<file path="src/rtl/core_sync_pkg.sv">
// rtl/core_sync_pkg.sv - shared state and status encodings for the core sync controller
package core_sync_pkg;

    typedef enum logic [2:0] {
        ST_IDLE,
        ST_START,
        ST_RUN,
        ST_ABORT,
        ST_DONE
    } state_t;

    localparam logic [1:0] STATUS_IDLE    = 2'b00;
    localparam logic [1:0] STATUS_GO      = 2'b01;
    localparam logic [1:0] STATUS_DONE    = 2'b10;

    localparam logic [1:0] END_CORE_NONE  = 2'b00;
    localparam logic [1:0] END_CORE_ABORT = 2'b10;

endpackage

</file>
<file path="src/rtl/core_sync_controller_if.sv">
// rtl/core_sync_controller_if.sv - host/core handshake bundle for the core sync controller
interface core_sync_controller_if #(
    parameter int NUM_CORES = 4,
    parameter int CNT_W     = 32
);
    logic                 start;
    logic [NUM_CORES-1:0] core_mask;
    logic [NUM_CORES-1:0] end_process;
    logic [1:0]           status;
    logic [1:0]           end_core;
    logic                 busy;
    logic                 done;
    logic                 error;
    logic [CNT_W-1:0]     cycle_count;

    modport master (
        output start, core_mask, end_process,
        input  status, end_core, busy, done, error, cycle_count
    );

    modport slave (
        input  start, core_mask, end_process,
        output status, end_core, busy, done, error, cycle_count
    );
endinterface

</file>
<file path="src/rtl/core_sync_controller_run_timer.sv">
// rtl/core_sync_controller_run_timer.sv - run timeout counter and optional cycle counter (CORE_SYNC_CYCLE_CNT_EN)
module run_timer #(
    parameter int TIMEOUT = 1000,
    parameter int CNT_W   = 32
) (
    input  logic             clock,
    input  logic             reset,
    input  logic             clear,
    input  logic             run_active,
    input  logic             count_active,
    output logic             timeout_hit,
    output logic [CNT_W-1:0] cycle_count
);
    // With TIMEOUT=0 this is all-ones; the counter just parks there and never fires.
    localparam logic [CNT_W-1:0] TMO_LAST = CNT_W'(TIMEOUT - 1);

    logic [CNT_W-1:0] tmo_q;

    // Timeout counter: counts RUN cycles only, parks at its limit.
    always_ff @(posedge clock) begin
        if (reset || clear) begin
            tmo_q <= '0;
        end else if (run_active && (tmo_q != TMO_LAST)) begin
            tmo_q <= tmo_q + 1'b1;
        end
    end

    assign timeout_hit = (TIMEOUT != 0) && run_active && (tmo_q == TMO_LAST);

`ifdef CORE_SYNC_CYCLE_CNT_EN
    logic [CNT_W-1:0] cyc_q;

    // Cycle counter: runs through START/RUN/ABORT, saturates, frozen elsewhere.
    always_ff @(posedge clock) begin
        if (reset || clear) begin
            cyc_q <= '0;
        end else if (count_active && (cyc_q != {CNT_W{1'b1}})) begin
            cyc_q <= cyc_q + 1'b1;
        end
    end

    assign cycle_count = cyc_q;
`else
    logic unused_count_active;
    assign unused_count_active = count_active;
    assign cycle_count = '0;
`endif

endmodule

</file>
<file path="src/rtl/core_sync_controller.sv">
// rtl/core_sync_controller.sv - run/abort sequencer for a group of cores; optional cycle count via CORE_SYNC_CYCLE_CNT_EN
module core_sync_controller
    import core_sync_pkg::*;
#(
    parameter int NUM_CORES  = 4,
    parameter int START_HOLD = 2,
    parameter int TIMEOUT    = 1000,
    parameter int CNT_W      = 32
) (
    input  logic                   clock,
    input  logic                   reset,
    core_sync_controller_if.slave  bus
);
    localparam logic [3:0] HOLD_LAST = 4'(START_HOLD - 1);

    state_t               state;
    logic [NUM_CORES-1:0] mask_q;
    logic [NUM_CORES-1:0] seen_q;
    logic [NUM_CORES-1:0] seen_next;
    logic                 all_seen;
    logic [3:0]           hold_q;
    logic [1:0]           status_q;
    logic [1:0]           end_core_q;
    logic                 busy_q;
    logic                 done_q;
    logic                 error_q;
    logic                 start_run;
    logic                 run_active;
    logic                 count_active;
    logic                 timeout_hit;

    // Completion looks at this cycle's end flags so done follows the last flag by one edge.
    assign seen_next    = seen_q | (bus.end_process & mask_q);
    assign all_seen     = (seen_next == mask_q);
    assign start_run    = (state == ST_IDLE) && bus.start;
    assign run_active   = (state == ST_RUN);
    assign count_active = (state == ST_START) || (state == ST_RUN) || (state == ST_ABORT);

    run_timer #(
        .TIMEOUT (TIMEOUT),
        .CNT_W   (CNT_W)
    ) u_run_timer (
        .clock        (clock),
        .reset        (reset),
        .clear        (start_run),
        .run_active   (run_active),
        .count_active (count_active),
        .timeout_hit  (timeout_hit),
        .cycle_count  (bus.cycle_count)
    );

    // Run sequencer with mask tracking and registered broadcast outputs.
    always_ff @(posedge clock) begin
        if (reset) begin
            state      <= ST_IDLE;
            mask_q     <= '0;
            seen_q     <= '0;
            hold_q     <= '0;
            status_q   <= STATUS_IDLE;
            end_core_q <= END_CORE_NONE;
            busy_q     <= 1'b0;
            done_q     <= 1'b0;
            error_q    <= 1'b0;
        end else begin
            case (state)
                ST_IDLE: begin
                    if (bus.start) begin
                        state      <= ST_START;
                        mask_q     <= bus.core_mask;
                        seen_q     <= '0;
                        hold_q     <= '0;
                        status_q   <= STATUS_GO;
                        end_core_q <= END_CORE_NONE;
                        busy_q     <= 1'b1;
                        done_q     <= 1'b0;
                        error_q    <= 1'b0;
                    end
                end
                ST_START: begin
                    seen_q <= seen_next;
                    if (hold_q == HOLD_LAST) begin
                        state    <= ST_RUN;
                        status_q <= STATUS_IDLE;
                    end else begin
                        hold_q <= hold_q + 1'b1;
                    end
                end
                ST_RUN: begin
                    seen_q <= seen_next;
                    // Completion beats a coincident timeout.
                    if (all_seen) begin
                        state    <= ST_DONE;
                        status_q <= STATUS_DONE;
                        busy_q   <= 1'b0;
                        done_q   <= 1'b1;
                        error_q  <= 1'b0;
                    end else if (timeout_hit) begin
                        state      <= ST_ABORT;
                        end_core_q <= END_CORE_ABORT;
                    end
                end
                ST_ABORT: begin
                    seen_q <= seen_next;
                    // Stay here until every participating core has reached endop.
                    if (all_seen) begin
                        state      <= ST_DONE;
                        status_q   <= STATUS_DONE;
                        end_core_q <= END_CORE_NONE;
                        busy_q     <= 1'b0;
                        done_q     <= 1'b1;
                        error_q    <= 1'b1;
                    end
                end
                ST_DONE: begin
                    if (!bus.start) begin
                        state    <= ST_IDLE;
                        status_q <= STATUS_IDLE;
                        done_q   <= 1'b0;
                    end
                end
                default: begin
                    state <= ST_IDLE;
                end
            endcase
        end
    end

    assign bus.status   = status_q;
    assign bus.end_core = end_core_q;
    assign bus.busy     = busy_q;
    assign bus.done     = done_q;
    assign bus.error    = error_q;

endmodule

</file>
<file path="src/flat_wrapper.sv">
// flat-port wrapper written by rule: the top's interface ports become plain ports
module core_sync_controller_flat import core_sync_pkg::*;
#(
    parameter int NUM_CORES  = 4,
    parameter int START_HOLD = 2,
    parameter int TIMEOUT    = 1000,
    parameter int CNT_W      = 32
)
  (clock, reset, bus_start, bus_core_mask, bus_end_process, bus_status, bus_end_core, bus_busy, bus_done, bus_error, bus_cycle_count);
  core_sync_controller_if #(.NUM_CORES(NUM_CORES), .CNT_W(CNT_W)) bus_i ();
  input  logic clock;
  input  logic reset;
  input wire logic [$bits(bus_i.start)-1:0] bus_start;
  input wire logic [$bits(bus_i.core_mask)-1:0] bus_core_mask;
  input wire logic [$bits(bus_i.end_process)-1:0] bus_end_process;
  output wire logic [$bits(bus_i.status)-1:0] bus_status;
  output wire logic [$bits(bus_i.end_core)-1:0] bus_end_core;
  output wire logic [$bits(bus_i.busy)-1:0] bus_busy;
  output wire logic [$bits(bus_i.done)-1:0] bus_done;
  output wire logic [$bits(bus_i.error)-1:0] bus_error;
  output wire logic [$bits(bus_i.cycle_count)-1:0] bus_cycle_count;
  assign bus_i.start = bus_start;
  assign bus_i.core_mask = bus_core_mask;
  assign bus_i.end_process = bus_end_process;
  assign bus_status = bus_i.status;
  assign bus_end_core = bus_i.end_core;
  assign bus_busy = bus_i.busy;
  assign bus_done = bus_i.done;
  assign bus_error = bus_i.error;
  assign bus_cycle_count = bus_i.cycle_count;
  core_sync_controller #(.NUM_CORES(NUM_CORES), .START_HOLD(START_HOLD), .TIMEOUT(TIMEOUT), .CNT_W(CNT_W)) u_core (.clock(clock), .reset(reset), .bus(bus_i));
endmodule
</file>
<file path="config.mk">
export PLATFORM = ihp-sg13g2
export DESIGN_NAME = core_sync_controller_flat
export DESIGN_NICKNAME = d
export VERILOG_FILES = /design/src/rtl/core_sync_pkg.sv /design/src/rtl/core_sync_controller_if.sv /design/src/rtl/core_sync_controller_run_timer.sv /design/src/rtl/core_sync_controller.sv /design/src/flat_wrapper.sv
export SDC_FILE = /design/constraint.sdc
export NUM_CORES = 1
export LEC_CHECK = 0
export ABC_AREA = 1
export BUFFER_PORTS_ARGS = -buffer_cell sg13g2_buf_2
export CORE_MARGIN = 25
export CORE_UTILIZATION = 39
export CTS_CLUSTER_SIZE = 8
export DETAILED_ROUTE_END_ITERATION = 7
export GPL_TIMING_DRIVEN = 0
export SYNTH_ARGS = -nofsm -noshare
export SYNTH_HDL_FRONTEND = slang
export SYNTH_SLANG_ARGS = --single-unit
</file>
<file path="constraint.sdc">
create_clock -name clock -period 2.6 [get_ports clock]
set_clock_uncertainty 0.2 [all_clocks]
set_input_delay 0 -clock clock [delete_from_list [all_inputs] [get_ports clock]]
set_output_delay 0 -clock clock [all_outputs]
set_load 0.005 [all_outputs]
</file>
==> results, run 1 <==
- The worst setup path is of the flip-flop to flip-flop kind.
- For this block, the via count after detailed routing is around 2500.
- The final setup violation count is 0.
- The clock buffer count from CTS is 9.
- Of the synthesized area, sequential elements account for 0.486.
- The final antenna-violating net count is 0.
- After detailed routing, the number of remaining DRC violations is 0.
- For this block, the initial DRC count from the detailed router was 104.
- Across the run, the number of max-cap violations was 0.
- For this run, the number of Yosys warnings is 1.
- The layout-stage area growth over the synthesis result is 21.1%.
- Among all flip-flop cells after synthesis, the most frequent one is sg13g2_dfrbpq_1.
- The area fraction of the dominant cell type after synthesis is 0.486.
- In this run the mean area of a mapped cell was 13.6 µm².
- At the pin with the least slew margin, the transition time is 0.411 ns.
- The maximum buffer depth of the clock tree is 2.
- The achievable clock frequency is 0.514 GHz.
- The root buffer cell is sg13g2_buf_4.
- After technology mapping, the gate count stands at 394.
- The termination of the worst setup path is u_core.u_run_timer.tmo_q[24].
- Of the available clock period, the critical path in the final layout requires 0.749.
- Counting the fill cells in the layout gives 807.
- The peak supply drop is between 4 and 5 mV.
- By instance count, the leading cell after synthesis is sg13g2_nor2_1.
- The net count of the finished layout is 531.
- The total overflow left after global routing is 0.
- After routing, the total negative slack on setup checks comes to 0 ns.
- The largest net degree at the start of global routing is 9.
- 0 antenna diodes ended up in the layout.
- The initial utilization of the core area, before any placement, comes to 0.406.
- The placed cell count is between 400 and 500.
- Row generation in the floorplan step produced 30 rows.
- The type of the worst min-delay path is flip-flop to flip-flop.
- The number of hold buffers added after CTS was 13.
- The origin of the worst min-delay path is u_core.u_run_timer.tmo_q[24].
- The max-fanout violation count is 0.
- The worst register-to-register path begins at u_core.state[0].
- By area the synthesized netlist is led by sg13g2_dfrbpq_1 (49%), sg13g2_nor2_1 (9.2%), sg13g2_nand2_1 (6.1%), sg13g2_inv_1 (5.4%), sg13g2_nor3_1 (5.1%).
- The worst setup path is launched from a flip-flop.
- In this run the standard cell core region covers ~0.013 mm².
- Along the worst path, the maximum fanout reaches 8.
- Across every metal layer, demand over resource in global routing totals 0.0461.
- The static leakage power is 0.436 µW.
- The number of cells on the worst reg-to-reg path is 10.
- The number of detailed-routing iterations run before antenna repair is 4.
- The final standard cell count with taps included and fillers excluded is 521.
- The floorplan step set the die width to 167 µm.
- In this run, post-CTS repair resized a total of 0 instances.
- The run finished with clean final reports.
- The final-report max-slew violation count is 0.
- Tap insertion was completed with 0 tapcells.
- The final-report hold violation count came to 0.
- The average wire per cell in the routed design is 17.7 µm.
- The clock transition at the register clock pins on the worst setup and hold paths after CTS is roughly 0.05 ns.
- STA classifies the critical path endpoint as a flip-flop.
- The clock net in this run drives a total of 53 sinks.
- Total power for the finished layout comes to ~1900 µW.
- The initial antenna violation count came to 0.
- The flip-flop and latch count after synthesis is 53.
- The headroom to the max-slew limit is 0.836.
- The clock latency on the worst-skew pair is ~0.24 ns.
- Of the cells placed in the final design, the portion with a size suffix greater than 1 is 0.0998.
- TritonCTS built the clock tree.
- After detailed routing, the number of vias per cell comes to 4.79.
- The final wirelength is 9240 µm.
- The synthesized design spends more area on one cell type than any other, namely sg13g2_dfrbpq_1.
- In this run the critical register-to-register path is captured at u_core.u_run_timer.tmo_q[24].
- For the worst setup path, the data required time is 2.51 ns.
- The combined area of the multi-input logic cells is 0.00215 mm².
- In this run the cell area of the synthesized design comes to 0.00534 mm².
- Setup repair after global routing left no endpoint under its margin.
- Summed over all nets, the half-perimeter wirelength after detailed placement is 7470 µm.
- The y dimension of the die is 167 µm.
- The number of global-route vias before repair is roughly 2400.
- At the worst endpoint, the arrival time is 1.85 ns.
- In this run the post-CTS setup repair buffer count came out at 0.
- Registers take 0.00260 mm².
- The H-tree generated during clock tree synthesis spans 3 levels.
- The congestion estimate from routability-driven global placement came to 0.482.
- The first global-routing pass estimated 15000 µm of wire.
- The floorplan step defined a die boundary enclosing 0.0279 mm².
- The worst path needs 1.95 ns of the cycle, external delays included.
- Dividing total power by cell area gives a power density of ~300 mW/mm².
- The setup check on the worst reg-to-reg path leaves a slack of around 0.65 ns.
- The critical path starts at u_core.state[0].
- Input and output buffers added on the ports amount to 15.
- The top-level I/O count is 50.
- The number of distinct library cell variants in the gate-level netlist after synthesis is 26.
- The commonest cells after synthesis are sg13g2_nor2_1 (68), sg13g2_dfrbpq_1 (53), sg13g2_inv_1 (53), sg13g2_nand2_1 (45), sg13g2_buf_1 (37).
placed cells by master, fill, tap and decap left out, drive strengths merged:
cell         count
tielo           33
nand2b           2
nor3            38
nand3b           1
nand4            2
dlygate4sd3     13
nor4             5
a21oi           28
nand3           10
and2             3
nand2           49
xnor2            1
dfrbpq          53
inv             60
nor2b           11
tiehi           53
nor2            76
buf             64
o21ai           15
a22oi            2
a221oi           1
a21o             1
worst max-delay path: stages (launching register included):
cell             delay (ns)
sg13g2_dfrbpq_1        0.25
sg13g2_nor2_1          0.09
sg13g2_inv_1           0.05
sg13g2_nor2_1          0.05
sg13g2_inv_1           0.06
sg13g2_nor2_2          0.07
sg13g2_nor2_1          0.33
sg13g2_inv_1           0.25
sg13g2_buf_1           0.14
sg13g2_buf_1           0.18
sg13g2_nor3_1          0.14
per-layer routing:
layer   routed length (µm)  up-vias  global-route usage
Metal1                   -     1436                   -
Metal2                5570     1029               0.127
Metal3                3540       33              0.0649
Metal4                 126        0                   0
Metal5                   0        -                   0
power by group:
group | total (µW) | switching, µW | internal (µW)
registers | 1240 | 36.7 | 1200
logic | 379 | 246 | 133
clock network | 309 | 178 | 131
total | 1920 | 460 | 1460
state kept, by name (all words and copies together) (netlist names):
name                      flops
u_core.seen_q                 4
u_core.state                  3
u_core.bus.status             2
u_core.bus.busy               1
u_core.hold_q                 4
u_core.bus.error              1
u_core.bus.done               1
u_core.mask_q                 4
u_core.u_run_timer.tmo_q     32
u_core.bus.end_core           1
per-stage QoR:
step / instance area [µm²] / hold WS (ns) / utilization / setup slack (ns)
floorplan: 5950 / -0.101 / - / 1.09
global placement: 6090 / -0.0245 / 0.462 / 0.724
detailed placement: 6110 / -0.0275 / 0.464 / 0.607
CTS: 6470 / 0.0951 / 0.491 / 0.582
global route: 6470 / 0.119 / 0.491 / 0.379
finish: 6470 / 0.0963 / 0.491 / 0.653
how the worst min path moves through the flow:
stage / cells past startpoint / to
after detailed placement: 3 / u_core.mask_q[2]
after floorplan: 2 / u_core.mask_q[2]
after CTS: 2 / u_core.u_run_timer.tmo_q[24]
after global routing: 2 / u_core.u_run_timer.tmo_q[24]
final: 2 / u_core.u_run_timer.tmo_q[24]
after global placement: 3 / u_core.mask_q[2]
area by class of cell:
type	count	area share
repair buffers	31	0.0572
inverters	57	0.0491
clock inverters	3	0.00252
plain buffers	37	0.0415
clock buffers	9	0.0202
flip-flops and latches	53	0.401
tie cells	86	0.0965
multi-input cells	245	0.332
kinds of logic after synthesis:
logic type / count (synthesis) / synth area share
simple gates: 197 / 0.317
buf+inv: 94 / 0.110
flops: 53 / 0.486
compound gates: 47 / 0.0822
other cells: 2 / 0.00272
xor+xnor: 1 / 0.00272
No activity file was read; power rests on OpenSTA's default activity.
==> run 2, diff against run 1 <==
clock period = 2 ns   (was 2.6 ns; I/O delays follow)
==> run 2 against run 1 <==
Hold slack about the same. Non-clock buffer count unchanged. Sequential share of layout area hardly changed. Maximum frequency up 10%. Cell area about the same. Cell count stayed put. Power rose by 30%. Die area is the same. Core utilization about the same. Sequential cell count unchanged. Critical path type unchanged. Largest power group unchanged.
==> results, run 2 (synthesis gave the netlist of run 1 again) <==
- The run finished with clean final reports.
- The initial antenna violation count is 0.
- The design received a total of 0 well taps at floorplan.
- The area of the die is between 0.02 and 0.03 mm².
- The top-level I/O count is 50.
- The via density per instance is 4.80.
- The y dimension of the die is about 170 µm.
- The worst setup path is of the flip-flop to flip-flop kind.
- The largest net degree at the start of global routing is 9.
- The initial detailed-routing violation count is 109.
- The max-fanout violation count came to 0.
- The clock transition at the register clock pins on the worst setup and hold paths after CTS is approximately 0.050 ns.
- The half-perimeter wire length after placement is 7470 µm.
- The headroom to the max-slew limit is 0.905.
- The nature of the critical path endpoint is a flip-flop.
- The final setup violation count is 0.
- The number of global-route vias before repair is between 2000 and 2500.
- In the final layout, the share of cells above drive strength 1 is 0.102.
- Dividing the final minimum period by the clock period gives 0.883.
- The number of remaining DRC errors is 0.
- After the last flow step, the layout net total stands at 531.
- The count of H-tree levels built during CTS is 3.
- The final wirelength is 9230 µm.
- The aggregate global routing overflow is 0.
- The vias after detailed routing is 2499.
- At the pin with the least slew margin, the transition time is roughly 0.24 ns.
- In this run the clock root is driven by a sg13g2_buf_4.
- The flip-flop count of the largest register, all copies and words added is 32.
- The final weighted congestion in routability-driven placement is 0.482.
- The type of origin of the critical path is a flip-flop.
- Detailed routing placed a total of 159 µm of wire on Metal4.
- The post-layout utilization of the core is 0.491.
- The min-delay analysis places its worst path in the category flip-flop to flip-flop.
- The final-report hold violation count is 0.
- The clock latency on the worst-skew pair is 0.24 ns.
- The filler cells instantiated in the layout total 806.
- The initial cell density of the core is 0.406.
- The site row count is 30.
- The CTS tree is built.
- The final-report max-slew violation count is 0.
- From synthesis to final layout, the design area changed by 21.2%.
- The highest fanout seen on the critical path is 8.
- The clock period could shrink to 1.77 ns.
- The highest metal layer with signal wires is Metal4.
- The final antenna-violating net count is 0.
- For the worst setup path, the data required time is 1.92 ns.
- The achievable clock frequency is 0.566 GHz.
- Setup repair after global routing left no endpoint under its margin.
- After clock tree synthesis, the setup repair step added 0 buffers.
- The count of inserted antenna diode cells is 0.
- The peak supply drop is about 5.7 mV.
- For the worst setup path, the data arrival time is 1.69 ns.
- The total Metal3 wirelength after detailed routing is 3540 µm.
- The average wire per cell in the routed design is about 18 µm.
- For this run, the total global-route usage over all layers was measured as 0.0461.
- From left edge to right edge, the die measures 167 µm.
- In this run the deepest clock path goes through 2 buffers.
- Clock tree synthesis inserted a total of 9 buffers.
- The core region is 0.0132 mm².
- The static leakage power is 0.437 µW.
- The number of buffers added on ports is 15.
- In the layout the commonest cells are sg13g2_nor2_1 (67), sg13g2_inv_1 (56), sg13g2_dfrbpq_1 (53), sg13g2_tiehi (53), sg13g2_nand2_1 (45).
- The worst hold path passes through 2 cells.
- The number of cells on the worst reg-to-reg path is 10.
- The number of clock sinks is 53.
- The first detailed-routing pass took 4 iterations.
- The register with the most flip-flops is u_core.u_run_timer.tmo_q.
- The most common cell after layout, fill and taps aside is sg13g2_nor2_1.
- The power density relative to cell area is 387 mW/mm².
- The length of routed wiring on Metal2 is 5540 µm.
- The first-pass GRT wire length is between 10000 and 15000 µm.
- In the final timing run, aggregate negative setup slack is 0 ns.
- The number of max-cap violations is 0.
==> run 2: changes by cell type in the layout (fill, tap and decap cells not counted) <==
cell / previous run / this run
sg13g2_nor2_1: 68 / 67
sg13g2_nor2_2: 8 / 9
==> run 2: area by class of cell <==
class                      count  area (µm²)  area share
clock inverter                 3        16.3     0.00252
tie                           86         624      0.0964
inverter                      57         318      0.0490
sequential                    53        2600       0.401
timing repair buffer          31         370      0.0572
buffer                        37         269      0.0415
clock buffer                   9         131      0.0202
multi-input combinational    245        2150       0.332
==> run 2: path summary, 6_finish.rpt <==
| kind | slack [ns] | end | startpoint |
|---|---|---|---|
| max | 0.23 | u_core.u_run_timer.tmo_q[24] | u_core.state[0] |
| min | 0.1 | u_core.u_run_timer.tmo_q[24] | u_core.u_run_timer.tmo_q[24] |
| min reg2reg | 0.1 | u_core.u_run_timer.tmo_q[24] | u_core.u_run_timer.tmo_q[24] |
| max reg2reg | 0.23 | u_core.u_run_timer.tmo_q[24] | u_core.state[0] |
==> run 2: critical path: stages (launching register included) <==
cell and delay [ns]:
sg13g2_dfrbpq_1 0.24, sg13g2_nor2_1 0.13, sg13g2_inv_1 0.06, sg13g2_nor2_1 0.09, sg13g2_inv_1 0.07, sg13g2_nor2_2 0.14, sg13g2_nor2_2 0.14, sg13g2_inv_1 0.15
sg13g2_buf_1 0.13, sg13g2_buf_1 0.20, sg13g2_nor3_1 0.09
==> run 2: stage by stage <==
step | worst slack, ns | area, µm² | power (µW) | cells | hold slack, ns
2_1_floorplan | 0.491 | 5950 | 1950 | 478 | -0.101
3_3_place_gp | 0.124 | 6090 | 2070 | 493 | -0.0245
3_5_place_dp | 0.00673 | 6110 | 2090 | 496 | -0.0275
4_1_cts | 0.193 | 6470 | 2510 | 521 | 0.0951
5_1_grt | 0.00287 | 6470 | 2630 | 521 | 0.119
6_report | 0.233 | 6470 | 2500 | 521 | 0.0965
==> run 2: where the power goes <==
| part | internal [µW] | total, µW | switching, µW |
|---|---|---|---|
| logic | 173 | 494 | 321 |
| registers | 1560 | 1610 | 47.7 |
| clock network | 171 | 403 | 232 |
==> run 2: repair_timing <==
| action | in CTS | in global routing |
|---|---|---|
| hold endpoints to repair | 15 | 0 |
| hold buffers | 13 | 0 |
| resized for setup | 1 | 0 |
| setup endpoints to repair | 3 | 0 |
==> run 2: metal layers <==
metal	vias up	GRT usage
Metal3	39	0.0649
Metal5	-	0
Metal4	0	0
Metal1	1436	-
Metal2	1024	0.127
==> run 3, diff against run 2 <==
ABC_AREA = not set   (was 1)
GPL_TIMING_DRIVEN = 1   (was 0)
==> run 3 against run 2 <==
Via count increased by 2.1%. Synthesized cell count is 7.9% lower. Clock power shrank 2%. Global-route usage increased by 0.17 points. Hold slack improved by 0.0084 ns. Largest power group unchanged. Core utilization down 2.9 points. Cell area is 1.2% lower. Critical path type unchanged. Synthesized area is 2.9% higher. Cell count decreased by 12%. Sequential cell count unchanged.
==> results, run 3 <==
- In the layout the commonest cells are sg13g2_dfrbpq_1 (53), sg13g2_tiehi (53), sg13g2_nor2_1 (42).
- The area of the core is between 0.01 and 0.015 mm².
- The critical path in this run is classified as flip-flop to flip-flop.
- The most frequent cell after synthesis is sg13g2_dfrbpq_1.
- Setup repair after global routing left no endpoint under its margin.
- The final-report max-slew violation count is 0.
- The clock latency on the worst-skew pair is 0.23 ns.
- The achievable clock frequency is 0.552 GHz.
- Clock-pin slew was measured on the worst setup and hold paths at 0.05 ns.
- The count of inserted antenna diode cells is 0.
- The flip-flop and latch count after synthesis is 53.
- The final wirelength is 9840 µm.
- The power density relative to cell area is 310 mW/mm².
- The largest area contributor in the netlist is sg13g2_dfrbpq_1.
- The top-level I/O count is 50.
- The most used flip-flop cell after synthesis is sg13g2_dfrbpq_1.
- The initial antenna violation count is 0.
- The initial detailed-routing violation count is 133.
- The number of global-route vias before repair is 2630.
- TritonCTS created 9 clock buffers.
- In the final layout, the share of cells above drive strength 1 is 0.0635.
- The max-fanout violation count came to 0.
- STA puts the critical path data required time at ~1.9 ns.
- The largest net degree at the start of global routing is 9.
- The summed area of non-filler cells in the final layout is 0.00640 mm².
- The number of remaining DRC errors is 0.
- CTS built an H-tree with a depth of 3.
- For this run, the number of Yosys warnings is 1.
- The detailed router put a total of 5350 µm of wire on Metal2.
- The mapped netlist covers 0.00550 mm².
- Measured against its own limit, the worst slew margin works out to 0.837.
- For this run, the total global-route usage over all layers was measured as 0.0479.
- The type of the worst min-delay path is flip-flop to flip-flop.
- A synthesized cell averages 15.1 µm².
- The slew at the pin closest to its max-slew limit is 0.409 ns.
- Before antenna repair, the detailed router went through 4 iterations.
- The initialized floorplan defines 31 standard-cell rows.
- The initial cell density of the core is 0.397.
- Walking the worst path, the cells encountered are nor2b_1 -> nor4_1 -> nand4_1 -> buf_1 -> a21oi_1 -> dlygate4sd3_1.
- Setup violations remaining at the end of the flow were counted as 0.
- The vias after detailed routing is 2551.
- The total Metal3 wirelength after detailed routing is 4050 µm.
- On the worst path, the slowest cell contributes a delay of 0.41 ns.
- Of all nets on the critical path, the largest fanout is 7.
- The maximum buffer depth of the clock tree is 2.
- Once detailed placement completed, the half-perimeter wirelength came to 7760 µm.
- The final-report hold violation count is 0.
- The flow ran to the end, and the final reports show no timing, DRC or antenna violations.
- By area the synthesized netlist is led by sg13g2_dfrbpq_1 (47%), sg13g2_buf_1 (6.1%), sg13g2_a21oi_1 (5.9%), sg13g2_nor2_1 (5.5%), sg13g2_nand4_1 (4.0%).
- The congestion estimate from routability-driven global placement came to roughly 0.48.
- After detailed routing, the number of vias per cell comes to ~5.6.
- Global routing finished with a remaining overflow of 0.
- The first-pass GRT wire length is 15900 µm.
- The post-CTS setup repair buffer count is 0.
- The post-place instance area is 0.00602 mm².
- In this run the clock root is driven by a sg13g2_buf_4.
- Counting every sink on the clock net gives 53.
- The number of nets at the end of the flow is 467.
- The standard cell with the maximum stage delay on the critical path is sg13g2_nand4_1.
- The setup TNS is 0 ns.
- Counting I/O delays and the setup requirement, the final critical path takes 1.81 ns.
- After filler insertion, the fill cell instance count of the layout stands at 876.
- In this run the remaining antenna-violating nets after routing total 0.
- For this run, the register share of the synthesized area comes to 0.472.
- The nature of the critical path endpoint is a flip-flop.
- The average wire per cell in the routed design is 21.5 µm.
- The peak supply drop is 2.97 mV.
- In this run the static leakage power is 0.480 µW.
- In the finished design, the share of the clock period the worst path needs comes to 0.905.
- The commonest cells after synthesis are sg13g2_dfrbpq_1 (53), sg13g2_buf_1 (46), sg13g2_nor2_1 (42), sg13g2_a21oi_1 (36), sg13g2_nand2_1 (25).
- u_core.u_run_timer.tmo_q holds more flip-flops than any other register.
- The number of tap cells inserted is 0.
- The area growth from synthesis to layout is 16.3%.
- The die boundary width is 169 µm.
- Of the post-synthesis cell area, the dominant cell type holds 0.472.
- STA puts the critical path data arrival time at 1.73 ns.
- The worst setup path is launched from a flip-flop.
- The flip-flop count of the largest register, all copies and words added is 32.
- The y dimension of the die is ~170 µm.
- TritonCTS built the clock tree.
- The number of distinct library cell variants in the gate-level netlist after synthesis is 31.
- The area of the die is 0.0285 mm².
- The number of max-cap violations is 0.
- Summed over all nets, wire length on Metal4 after detailed routing comes to roughly 410 µm.
- The number of buffers added on ports is 16.
- The cell count after synthesis is around 360.
## run 3: logic make-up after synthesis
logic type | count (synthesis) | synth area share
flops | 53 | 0.472
mux | 2 | 0.00660
simple gates | 167 | 0.291
xor+xnor | 19 | 0.0502
buf+inv | 60 | 0.0752
compound gates | 60 | 0.102
other cells | 2 | 0.00264
## run 3: report_power, final
group / internal, µW / total [µW] / switching (µW)
sequential: 1450 / 1460 / 10.7
clock: 171 / 394 / 223
combinational: 46.9 / 130 / 82.8
## run 3: final timing paths
check                        start  slack, ns  depth (start not counted)               to
setup reg to reg  u_core.seen_q[2]       0.19                          6  u_core.state[2]
hold / removal     u_core.bus.done       0.10                          2  u_core.bus.done
hold reg to reg    u_core.bus.done       0.10                          2  u_core.bus.done
setup / recovery  u_core.seen_q[2]       0.19                          6  u_core.state[2]
## run 3: through the flow
stage	utilization	setup slack, ns	power [µW]	instances	hold WS [ns]
global route	0.462	0.0103	2070	457	0.104
global placement	0.435	0.335	1590	431	-0.0243
CTS	0.462	0.183	2000	457	0.0940
finish	0.462	0.189	1980	457	0.105
detailed placement	0.435	0.299	1590	431	-0.0213
floorplan	-	0.529	1560	447	-0.0942
## run 3: area by class of cell
| class | count | area [µm²] | area share |
|---|---|---|---|
| clock buffers | 9 | 131 | 0.0204 |
| clock inverters | 3 | 16.3 | 0.00255 |
| inverters | 13 | 70.8 | 0.0111 |
| multi-input cells | 248 | 2470 | 0.387 |
| flip-flops and latches | 53 | 2600 | 0.406 |
| tie cells | 86 | 624 | 0.0976 |
| repair buffers | 45 | 484 | 0.0757 |
## run 3: repair_timing
item / CTS / global route
resized for setup: 0 / 0
hold endpoints to repair: 23 / 0
hold buffers: 14 / 0
## run 3: critical path: cells and delay by family, from the launching register on
kind                   cells  cell delay, ns
buffers and inverters      2            0.53
DFF                        1            0.19
and+or+nand+nor            3            0.70
AOI/OAI and AO/OA          1            0.07
## run 3: metal layers
layer	vias up	part of all wire	GRT usage
Metal1	1376	-	-
Metal2	1104	0.54	0.120
Metal3	68	0.41	0.0757
Metal4	3	0.041	0.00111
Metal5	-	0.0033	0
